--- src/rtl/dff_link_pkg.sv ---
// Shared constants and helpers for the DFF delay line.
// Provides default geometry and a constant-evaluable ceiling log2.
package dff_link_pkg;

   localparam int DEFAULT_WIDTH = 8;
   localparam int DEFAULT_DEPTH = 16;

   // Number of bits needed to index 'value' distinct codes (0..value-1).
   function automatic int clog2(input int value);
      int result;
      int remaining;
      result    = 0;
      remaining = value - 1;
      while (remaining > 0) begin
         result    = result + 1;
         remaining = remaining >> 1;
      end
      return result;
   endfunction

endpackage

--- src/rtl/dff_stage.sv ---
// One delay-line stage: WIDTH data bits plus a valid bit.
// Flush has priority over advance; asynchronous active-low reset.
module dff_stage #(
   parameter int WIDTH = 8
) (
   input  logic             CLK,
   input  logic             RST,
   input  logic             en,
   input  logic             clr,
   input  logic [WIDTH-1:0] d_data,
   input  logic             d_valid,
   output logic [WIDTH-1:0] q_data,
   output logic             q_valid
);

   logic [WIDTH-1:0] data_reg;
   logic             valid_reg;

   always_ff @(posedge CLK or negedge RST) begin
      if (!RST) begin
         data_reg  <= '0;
         valid_reg <= 1'b0;
      end else if (clr) begin
         data_reg  <= '0;
         valid_reg <= 1'b0;
      end else if (en) begin
         data_reg  <= d_data;
         valid_reg <= d_valid;
      end
   end

   assign q_data  = data_reg;
   assign q_valid = valid_reg;

endmodule

--- src/rtl/dff_delay_line.sv ---
// Runtime-selectable delay line built from DEPTH dff_stage instances.
// Output taps stage eff_sel-1 combinationally; busy covers stages 0..eff_sel-1.
module dff_delay_line
   import dff_link_pkg::*;
#(
   parameter int WIDTH = DEFAULT_WIDTH,
   parameter int DEPTH = DEFAULT_DEPTH,
   parameter int SW    = clog2(DEPTH + 1)
) (
   input  logic             CLK,
   input  logic             RST,
   input  logic             en,
   input  logic             clr,
   input  logic [SW-1:0]    sel_delay,
   input  logic [WIDTH-1:0] in_data,
   input  logic             in_valid,
   output logic [WIDTH-1:0] out_data,
   output logic             out_valid,
   output logic             busy,
   output logic             sel_err
);

   logic [WIDTH-1:0] stage_data [DEPTH];
   logic [DEPTH-1:0] stage_valid;
   logic [WIDTH-1:0] link_data  [DEPTH];
   logic [DEPTH-1:0] link_valid;
   logic [DEPTH-1:0] tap_hit;
   logic [DEPTH-1:0] busy_mask;
   logic [SW-1:0]    eff_sel;
   logic             sel_illegal;
   logic             sel_err_reg;

   // Out-of-range selections fall back to the full physical depth.
   assign sel_illegal = (sel_delay == '0) || (sel_delay > SW'(DEPTH));
   assign eff_sel     = sel_illegal ? SW'(DEPTH) : sel_delay;

   generate
      for (genvar gi = 0; gi < DEPTH; gi++) begin : g_stage
         if (gi == 0) begin : g_head
            // Invalid samples enter as zero so out_data is zero whenever invalid.
            assign link_data[gi]  = in_valid ? in_data : '0;
            assign link_valid[gi] = in_valid;
         end else begin : g_link
            assign link_data[gi]  = stage_data[gi-1];
            assign link_valid[gi] = stage_valid[gi-1];
         end

         dff_stage #(
            .WIDTH(WIDTH)
         ) u_stage (
            .CLK    (CLK),
            .RST    (RST),
            .en     (en),
            .clr    (clr),
            .d_data (link_data[gi]),
            .d_valid(link_valid[gi]),
            .q_data (stage_data[gi]),
            .q_valid(stage_valid[gi])
         );

         assign tap_hit[gi]   = (eff_sel == SW'(gi + 1));
         assign busy_mask[gi] = (SW'(gi + 1) <= eff_sel);
      end
   endgenerate

   always_comb begin
      out_data  = '0;
      out_valid = 1'b0;
      for (int k = 0; k < DEPTH; k++) begin
         if (tap_hit[k]) begin
            out_valid = stage_valid[k];
            out_data  = stage_valid[k] ? stage_data[k] : '0;
         end
      end
   end

   assign busy = |(stage_valid & busy_mask);

   always_ff @(posedge CLK or negedge RST) begin
      if (!RST) begin
         sel_err_reg <= 1'b0;
      end else begin
         sel_err_reg <= sel_illegal;
      end
   end

   assign sel_err = sel_err_reg;

endmodule

--- config.mk ---
export PLATFORM = ihp-sg13g2
export DESIGN_NAME = dff_delay_line
export DESIGN_NICKNAME = d
export VERILOG_FILES = /design/src/rtl/dff_link_pkg.sv /design/src/rtl/dff_stage.sv /design/src/rtl/dff_delay_line.sv
export SDC_FILE = /design/constraint.sdc
export NUM_CORES = 1
export LEC_CHECK = 0
export BUFFER_PORTS_ARGS = -buffer_cell sg13g2_buf_2
export CORE_MARGIN = 18
export CORE_UTILIZATION = 39
export DETAILED_ROUTE_END_ITERATION = 8
export PLACE_DENSITY = 0.65
export SETUP_SLACK_MARGIN = 0.2
export SLEW_MARGIN = 20
export SYNTH_ARGS = -nofsm -noshare
export SYNTH_HDL_FRONTEND = slang
export SYNTH_SLANG_ARGS = --single-unit
export TNS_END_PERCENT = 5
--- constraint.sdc ---
create_clock -name CLK -period 0.8 [get_ports CLK]
set_input_delay 0.04 -clock CLK [delete_from_list [all_inputs] [get_ports CLK]]
set_output_delay 0.04 -clock CLK [all_outputs]
set_load 0.01 [all_outputs]
==> results.tsv, run 1 <==
metric	value	unit
status	finished with violations	
violations	fanout limit, setup timing	
place.gp.congestion	0.4742	
synth.area.top_cells	dfrbpq_1, a21oi_1, nand2b_1	
worstMarginPinSlew	0.2765	ns
clkSinkCount	145	
root_buffer	buf_8	
finalMaxSlewViolations	0	
netlist.top_cell.by_area	dfrbpq_1	
crit_type	reg -> out	
io_pins	29	
period_minus_slack	1.440	ns
min_from	clr	
clk_latency	0.37	ns
final_util	52.36	%
routedWlPerCell	26.08	um
final_nets	1116	
skew	0.004012	ns
fin_ws	-0.6399	ns
synth_area	13240	sq um
clockBufferDepth	3	
syn_nets	824	
grt_pass1_vias	6888	
vias	6706	
htreeDepth	5	
final_common_cell	buf_1	
cp-end-kind	primary output	
core.rowCount	48	
mostFrequentLayoutCells	buf_1, nand2b_1, a21oi_1	
hpwlAfterDp	21180	um
initial_utilization	39.70	%
netlist-cell-type-count	33	
ir_drop	18.25	mV
grt_start_max_net_pins	17	
total_power	19.32	mW
antenna_found_initial	0	
r2r_end	g_stage[14].u_stage.q_data[0]$_DFFE_PN0P_	
worstHoldEndpoint	g_stage[14].u_stage.q_data[5]$_DFFE_PN0P_	
holdPathStages	3	
hold_viol_final	0	
port_buffers	28	
fin_hold_ws	0.02372	ns
fp.coreArea	33360	sq um
p_leak	1118	nW
netlist.area_leader.share	53.64	%
cts_tree	done	
first_pass_iters	5	
clk_pin_slew_worst_paths	0.02	ns
netlist_instances	806	
area_growth	31.88	%
slew_headroom	88.97	%
synth_ff_type	dfrbpq_1	
hold_path.class	in -> reg	
fmax	694.5	MHz
die_height	220.3	um
finalSetupViolations	10	
cts_made_buffers	49	
postRouteAntennaNets	0	
reg2reg_depth	3	
antennaDiodeCount	0	
critPathRequiredTime	0.76	ns
globalRouteTotalUtil	8.071	%
layout.cell_area.non_filler	17470	sq um
drt_wl_total	28980	um
drc_errors	0	
layout-drive-gt1-share	19.17	%
via_per_inst	6.036	
yosys_warnings	1	
power.density	1106	nW/um^2
grt_first_pass_wirelength	45450	um
largest_reg_flops	128	
reg2reg_from	g_stage[14].u_stage.q_data[0]$_DFFE_PN0P_	
taps	0	
max_cap_violations	0	
die-width	220.3	um
ys_seq_area_share	53.64	%
postPlaceCellArea	15320	sq um
post-route-period-util	180.0	%
start_kind	register	
critPathMaxFanout	5	
cp_data_arrival_time	1.40	ns
rsz0062_at_grt	true	
overflow	0	
die_area	48520	sq um
drv_fanout	1	
synth.avg_cell_area	16.43	sq um
r2r_slack	0.21	ns
first_iter_violations	378	
ys_ff_latch	145	
[logic make-up (layout without fill, tap and decap cells)]
group           Yosys count  count (layout)  synth area share (%)
simple gates            374             374                 25.20
compound gates          210             210                 15.65
flops                   145             145                 53.64
buf+inv                  75             380                 5.262
xor+xnor                  1               1                0.1096
mux                       1               1                0.1370
[worst max-delay path, cell delays in order (launching register included)]
cell	delay (ns)
dfrbpq_2	0.18
nand3_1	0.06
nor3_2	0.06
buf_8	0.09
buf_16	0.08
a22oi_1	0.07
and4_1	0.17
nand4_1	0.18
buf_2	0.14
[repair_timing]
item,in CTS,in global routing
endpoints found under the hold margin,18,1
endpoints found under the setup margin,12,27
resized for setup,13,17
setup buffers,11,2
hold buffers,14,1
cloned,0,0
pin swaps,26,10
[worst max-delay path by stage]
stage	start	to
4_1_cts	g_stage[4].u_stage.q_valid$_DFFE_PN0P_	out_data[4]
3_3_place_gp	sel_delay[4]	out_data[5]
2_1_floorplan	sel_delay[4]	busy
6_report	g_stage[12].u_stage.q_valid$_DFFE_PN0P_	out_data[5]
3_5_place_dp	sel_delay[4]	out_data[5]
5_1_grt	g_stage[12].u_stage.q_valid$_DFFE_PN0P_	out_data[6]
[final cells by class]
class                   count  area [sq um]
clock inverters            15         81.65
multi-input cells         586          5470
repair buffers            307          3237
flip-flops and latches    145          7122
clock buffers              49          1504
fillers                  1868         15890
inverters                   9         50.80
[cells in the mapped netlist (7+ instances only)]
library cell	instances
a221oi_1	15
buf_2	9
nand4_1	10
nand2b_1	145
nand3_1	10
and2_1	15
and4_1	12
buf_1	50
a22oi_1	48
a21oi_1	146
nand2_1	140
inv_1	9
dfrbpq_1	145
nor3_1	7
[power by group]
part,switching [mW],internal (mW)
sequential,0.0147,9.86
combinational,0.422,0.434
clock,2.61,5.98
[per-stage QoR]
stage	std cells	worst slack, ns	setup TNS, ns
final	1111	-0.6399	-6.039
after global routing	1111	-0.7666	-7.227
after CTS	1108	-0.6613	-6.340
after detailed placement	1019	-0.5181	-6.038
after global placement	1016	-0.4537	-3.967
after floorplan	806	-0.05326	-0.1764
[per-layer routing]
metal   wire [um]  global-route usage (%)  vias up
Metal5         27                       0        -
Metal4       1066                  0.1090        2
Metal1          -                       -     3502
Metal3      12780                   12.92      155
Metal2      15100                   20.01     3047
(Power assumes the default switching activity.)
==> inputs of run 2 (changes only) <==
- SYNTH_HIERARCHICAL: unset -> 1
==> results.tsv, run 2 <==
metric	value	unit	change
status	finished with violations		
violations	fanout limit, setup timing		
crit_chain	nand3b_1 > nor3_2 > buf_8 > a22oi_1 > o21ai_1 > or3_1 > buf_2		
power.density	1104	nW/um^2	-0.18%
slew_headroom	89.29	%	+0.32 points
dp_slack	-0.4953	ns	+0.02283 ns
grt_pass1_vias	6935		+0.68%
critPathRequiredTime	0.76	ns	about the same
fin_ws	-0.5832	ns	+0.05668 ns
clk_latency	0.38	ns	about the same
finalSetupViolations	10		unchanged
critPathTopFamily	simple AND/OR/NAND/NOR gates		
reg2reg_depth	3		unchanged
ir_drop	31.29	mV	+71%
clkSinkCount	145		unchanged
register_area	7111	sq um	-0.15%
synthMuxAreaShare	0	%	-0.14 points
fin_hold_ws	0.01191	ns	-0.01181 ns
synth_xor_area_share	0.1088	%	-0.00077 points
taps	0		unchanged
synth_compound_area_share	16.15	%	+0.50 points
num-fill-cells	1887		+1.0%
min_from	en		
synth.most_common_cell	nand2_1		
post-route-period-util	172.9	%	-7.1 points
antenna_found_initial	0		unchanged
area_growth	31.91	%	about the same
postRouteAntennaNets	0		unchanged
skew	0.009857	ns	+0.005846 ns
critPathMaxFanout	5		unchanged
max_cap_violations	0		unchanged
synth_comb_area_leader	simple AND/OR/NAND/NOR gates		
ys_seq_area_share	53.27	%	-0.38 points
fp.coreArea	33440	sq um	+0.26%
synth_simple_gate_area_share	26.06	%	+0.86 points
synth_ff_type	dfrbpq_1		
yosys_warnings	19		+18
vias	6718		+0.18%
holdPathStages	4		+1
ys_ff_latch	145		unchanged
multiInputGateArea	5701	sq um	+4.2%
overflow	0		unchanged
postPlaceCellArea	15590	sq um	+1.8%
via_per_inst	6.141		+1.7%
final_common_cell	nand2_1		
worstHoldEndpoint	g_stage[6].u_stage/q_data[2]$_DFFE_PN0P_		
hpwlAfterDp	21140	um	-0.19%
mostFrequentLayoutCells	nand2_1, nand2b_1, dfrbpq_1		
drc_errors	0		unchanged
hold_viol_final	0		unchanged
final_nets	1099		-1.5%
netlist-cell-type-count	30		-9.1%
finalMaxSlewViolations	0		unchanged
grt_start_max_net_pins	17		unchanged
initial_utilization	39.88	%	+0.18 points
layout-drive-gt1-share	21.39	%	+2.2 points
port_buffers	28		unchanged
htreeDepth	5		unchanged
cp_data_arrival_time	1.34	ns	-0.06 ns
r2r_slack	0.23	ns	+0.02 ns
synth.avg_cell_area	16.86	sq um	+2.6%
slowest_stage	dfrbpq_1		
start_kind	register		
place.gp.congestion	0.4772		+0.63%
synth_area	13340	sq um	+0.71%
max_stage_delay	0.18	ns	about the same
root_buffer	buf_8		
total_power	19.43	mW	+0.55%
core.rowCount	48		unchanged
synth.area.top_cells	dfrbpq_1, nand2b_1, a21oi_1		
cts_made_buffers	49		unchanged
hold_path.class	in -> reg		
die_height	220.9	um	+0.30%
die_area	48810	sq um	+0.60%
r2r_end	g_stage[1].u_stage/q_data[3]$_DFFE_PN0P_		
clk_pin_slew_worst_paths	0.03	ns	about the same
reg2reg_from	g_stage[0].u_stage/q_data[3]$_DFFE_PN0P_		
drv_fanout	1		unchanged
netlist.top_cell.by_area	dfrbpq_1		
rsz0062_at_grt	true		
largest_reg_flops	128		unchanged
crit_type	reg -> out		
cp_num_buf_inv	2		-1
final_util	52.61	%	+0.25 points
globalRouteTotalUtil	7.932	%	-0.14 points
routedWlPerCell	26.29	um	+0.77%
clockBufferDepth	3		unchanged
period_minus_slack	1.383	ns	-0.05668 ns
worstMarginPinSlew	0.2685	ns	-0.008052 ns
drt_wl_total	28760	um	-0.77%
netlist_instances	791		-1.9%
ys_top_cells_by_count	nand2_1, nand2b_1, dfrbpq_1		
first_pass_iters	5		unchanged
first_iter_violations	317		-16%
netlist.area_leader.share	53.27	%	-0.38 points
cp-end-kind	primary output		
p_leak	1112	nW	-0.49%
antennaDiodeCount	0		unchanged
syn_nets	809		-1.8%
die-width	220.9	um	+0.30%
fmax	723.0	MHz	+4.1%
io_pins	29		unchanged
cts_tree	done		
layout.cell_area.non_filler	17590	sq um	+0.74%
grt_first_pass_wirelength	45120	um	-0.74%
-- run 2: cell count changes in the layout (fill, tap and decap cells not counted), sizes merged, moves of 5 or more --
cell / previous run / this run
o21ai: 1 / 9
nand2: 140 / 159
nor4: 6 / 12
a221oi: 15 / 3
a22oi: 48 / 56
nor3: 11 / 16
nand3: 10 / 5
buf: 341 / 300
inv: 24 / 30
-- run 2: cells by family (layout without fill, tap and decap cells) --
logic type | after synthesis | in the layout
XOR/XNOR | 1 | 1
buffers and inverters | 41 | 344
flip-flops | 145 | 145
AND/OR/NAND/NOR | 389 | 389
AO/OA/AOI/OAI | 215 | 215
-- run 2: timing repair --
action	in CTS	in global routing
gates resized for setup	17	15
setup buffers	2	0
pin swaps	16	7
hold endpoints to repair	11	11
setup endpoints to repair	12	23
hold buffers	12	2
-- run 2: worst max path at each step --
stage	start	endpoint	cells past startpoint	slack [ns]
after floorplan	sel_delay[4]	out_data[2]	6	-0.02
after global placement	sel_delay[4]	out_data[3]	8	-0.48
after detailed placement	sel_delay[4]	out_data[3]	8	-0.50
after CTS	g_stage[6].u_stage/q_valid$_DFFE_PN0P_	out_data[5]	8	-0.61
after global routing	g_stage[12].u_stage/q_valid$_DFFE_PN0P_	out_data[5]	7	-0.69
final	g_stage[2].u_stage/q_valid$_DFFE_PN0P_	out_data[3]	7	-0.58
-- run 2: tightest hold or removal path, cell delays in order --
cell	delay, ns
buf_2	0.08
buf_4	0.12
nand2_1	0.05
a21oi_1	0.05
-- run 2: per-stage QoR --
stage	TNS [ns]	std cells
after global routing	-6.496	1094
after detailed placement	-4.836	1014
final	-5.478	1094
after floorplan	-0.09822	791
after global placement	-4.563	1014
after CTS	-5.760	1092
-- run 2: metal layers --
| metal | wire length [um] | track usage (%) | share of wire [%] | up-vias |
|---|---|---|---|---|
| Metal5 | 0 | 0 | 0 | - |
| Metal2 | 14760 | 18.61 | 51 | 3077 |
| Metal1 | - | - | - | 3490 |
| Metal3 | 13130 | 13.55 | 46 | 151 |
| Metal4 | 867 | 0.05411 | 3.0 | 0 |
-- run 2: area by class of cell --
class	count	share of cell area, %
Timing Repair Buffer	265	17.67
Inverter	15	0.5053
Clock inverter	15	0.4641
Multi-Input combinational cell	605	32.40
Sequential cell	145	40.41
Clock buffer	49	8.549
-- run 2: power by group --
group | switching (mW) | total [mW] | internal (mW)
Clock | 2.64 | 8.62 | 5.98
Sequential | 0.0167 | 9.88 | 9.86
Combinational | 0.440 | 0.929 | 0.489
==> inputs of run 3 (changes only) <==
- CORE_UTILIZATION: 39 -> 55
- PLACE_DENSITY: 0.65 -> 0.85
==> results.tsv, run 3 (same netlist as run 2, synthesis figures left out) <==
metric	value	unit	change
layout-drive-gt1-share	22.27	%	+0.88 points
drv_fanout	1		unchanged
critPathRequiredTime	0.76	ns	about the same
cp_data_arrival_time	1.41	ns	+0.07 ns
htreeDepth	5		unchanged
skew	0.02532	ns	+0.01546 ns
final_nets	1096		-0.27%
drc_errors	0		unchanged
drt_wl_total	33720	um	+17%
fmax	691.6	MHz	-4.3%
tns	-5.996	ns	-0.5175 ns
taps	0		unchanged
clk_pin_slew_worst_paths	0.03	ns	about the same
finalSetupViolations	10		unchanged
dp_slack	-0.3188	ns	+0.1765 ns
clkSinkCount	145		unchanged
port_buffers	28		unchanged
grt_pass1_vias	7078		+2.1%
globalRouteTotalUtil	11.79	%	+3.9 points
p_leak	539.8	nW	-51%
mostFrequentLayoutCells	nand2_1, nand2b_1, dfrbpq_1		
cts_tree	done		
initial_utilization	56.90	%	+17 points
period_minus_slack	1.446	ns	+0.06264 ns
largest_reg_flops	128		unchanged
hold_path.class	in -> reg		
routedWlPerCell	30.91	um	+18%
fin_ws	-0.6458	ns	-0.06264 ns
start_kind	register		
holdPathStages	3		-1
power.density	1113	nW/um^2	+0.80%
fin_cells	1091		-0.27%
place.gp.congestion	0.4940		+3.5%
cp-end-kind	primary output		
status	finished with violations		
root_buffer	buf_8		
critPathMaxFanout	4		-1
post-route-period-util	180.7	%	+7.8 points
crit_type	reg -> out		
slew_headroom	90.44	%	+1.1 points
ir_drop	24.97	mV	-20%
core.rowCount	40		-17%
fin_hold_ws	0.01817	ns	+0.006255 ns
die-width	191.7	um	-13%
final_util	74.98	%	+22 points
hold_viol_final	0		unchanged
clockBufferDepth	3		unchanged
place_inst	1001		-1.3%
vias	7522		+12%
via_per_inst	6.895		+12%
first_iter_violations	616		+94%
antenna_found_initial	0		unchanged
cts_made_buffers	49		unchanged
first_pass_iters	5		unchanged
die_height	191.7	um	-13%
grt_start_max_net_pins	17		unchanged
overflow	0		unchanged
io_pins	29		unchanged
fp.coreArea	23440	sq um	-30%
die_area	36760	sq um	-25%
worstMarginPinSlew	0.2398	ns	-0.02869 ns
postRouteAntennaNets	0		unchanged
grt_first_pass_wirelength	49770	um	+10%
rsz0062_at_grt	true		
antennaDiodeCount	0		unchanged
area_growth	31.78	%	
reg2reg_depth	3		unchanged
finalMaxSlewViolations	0		unchanged
final_common_cell	nand2_1		
max_cap_violations	0		unchanged
clk_latency	0.39	ns	about the same
violations	fanout limit, setup timing		
hpwlAfterDp	20890	um	-1.2%
-- run 3: layer usage --
metal | global-route usage [%] | wire [um] | up-vias | part of all wire [%]
Metal3 | 17.21 | 13290 | 580 | 39
Metal4 | 0.9475 | 3950 | 8 | 12
Metal1 | - | - | 3472 | -
Metal5 | 0 | 67 | - | 0.20
Metal2 | 30.60 | 16420 | 3462 | 49
-- run 3: worst max-delay path: stages, from the launching register on --
cell	delay, ns
dfrbpq_2	0.19
and4_2	0.11
buf_8	0.09
a22oi_1	0.15
and4_1	0.19
nand4_1	0.16
buf_2	0.13
-- run 3: power breakdown --
group,internal [mW],switching [mW],total [mW]
Sequential,9.86,0.0205,9.88
Clock,5.99,2.76,8.75
Combinational,0.467,0.468,0.935
Total,16.3,3.25,19.6
-- run 3: final timing paths --
check                                                         startpoint                                         to  slack, ns
min in group asynchronous                                            RST   g_stage[7].u_stage/q_data[2]$_DFFE_PN0P_       0.07
worst min-delay path                                                 clr   g_stage[0].u_stage/q_data[7]$_DFFE_PN0P_       0.02
worst min register to register  g_stage[3].u_stage/q_data[3]$_DFFE_PN0P_   g_stage[4].u_stage/q_data[3]$_DFFE_PN0P_       0.30
worst max-delay path              g_stage[8].u_stage/q_valid$_DFFE_PN0P_                                out_data[5]      -0.65
worst max register to register    g_stage[0].u_stage/q_valid$_DFFE_PN0P_     g_stage[0].u_stage/q_valid$_DFFE_PN0P_       0.13
max in group asynchronous                                            RST  g_stage[14].u_stage/q_data[4]$_DFFE_PN0P_       0.31
-- run 3: repair_timing --
item | in CTS | in global routing
gates resized for setup | 15 | 35
pin swaps | 19 | 19
setup endpoints to repair | 15 | 33
setup buffers | 3 | 9
hold buffers | 13 | 1
hold endpoints to repair | 16 | 2
-- run 3: per-stage QoR --
stage          total power, mW  area [sq um]
2_1_floorplan            10.30         13350
3_3_place_gp             10.78         15430
3_5_place_dp             10.80         15440
4_1_cts                  19.44         17360
5_1_grt                  20.00         17580
6_report                 19.57         17580
-- run 3: final cells by class --
type                            instances  area [sq um]
Clock buffer                           49          1504
Clock inverter                         15         81.65
Fill cell                             878          5866
Inverter                               15         90.72
Multi-Input combinational cell        605          5730
Sequential cell                       145          7127
Timing Repair Buffer                  262          3043
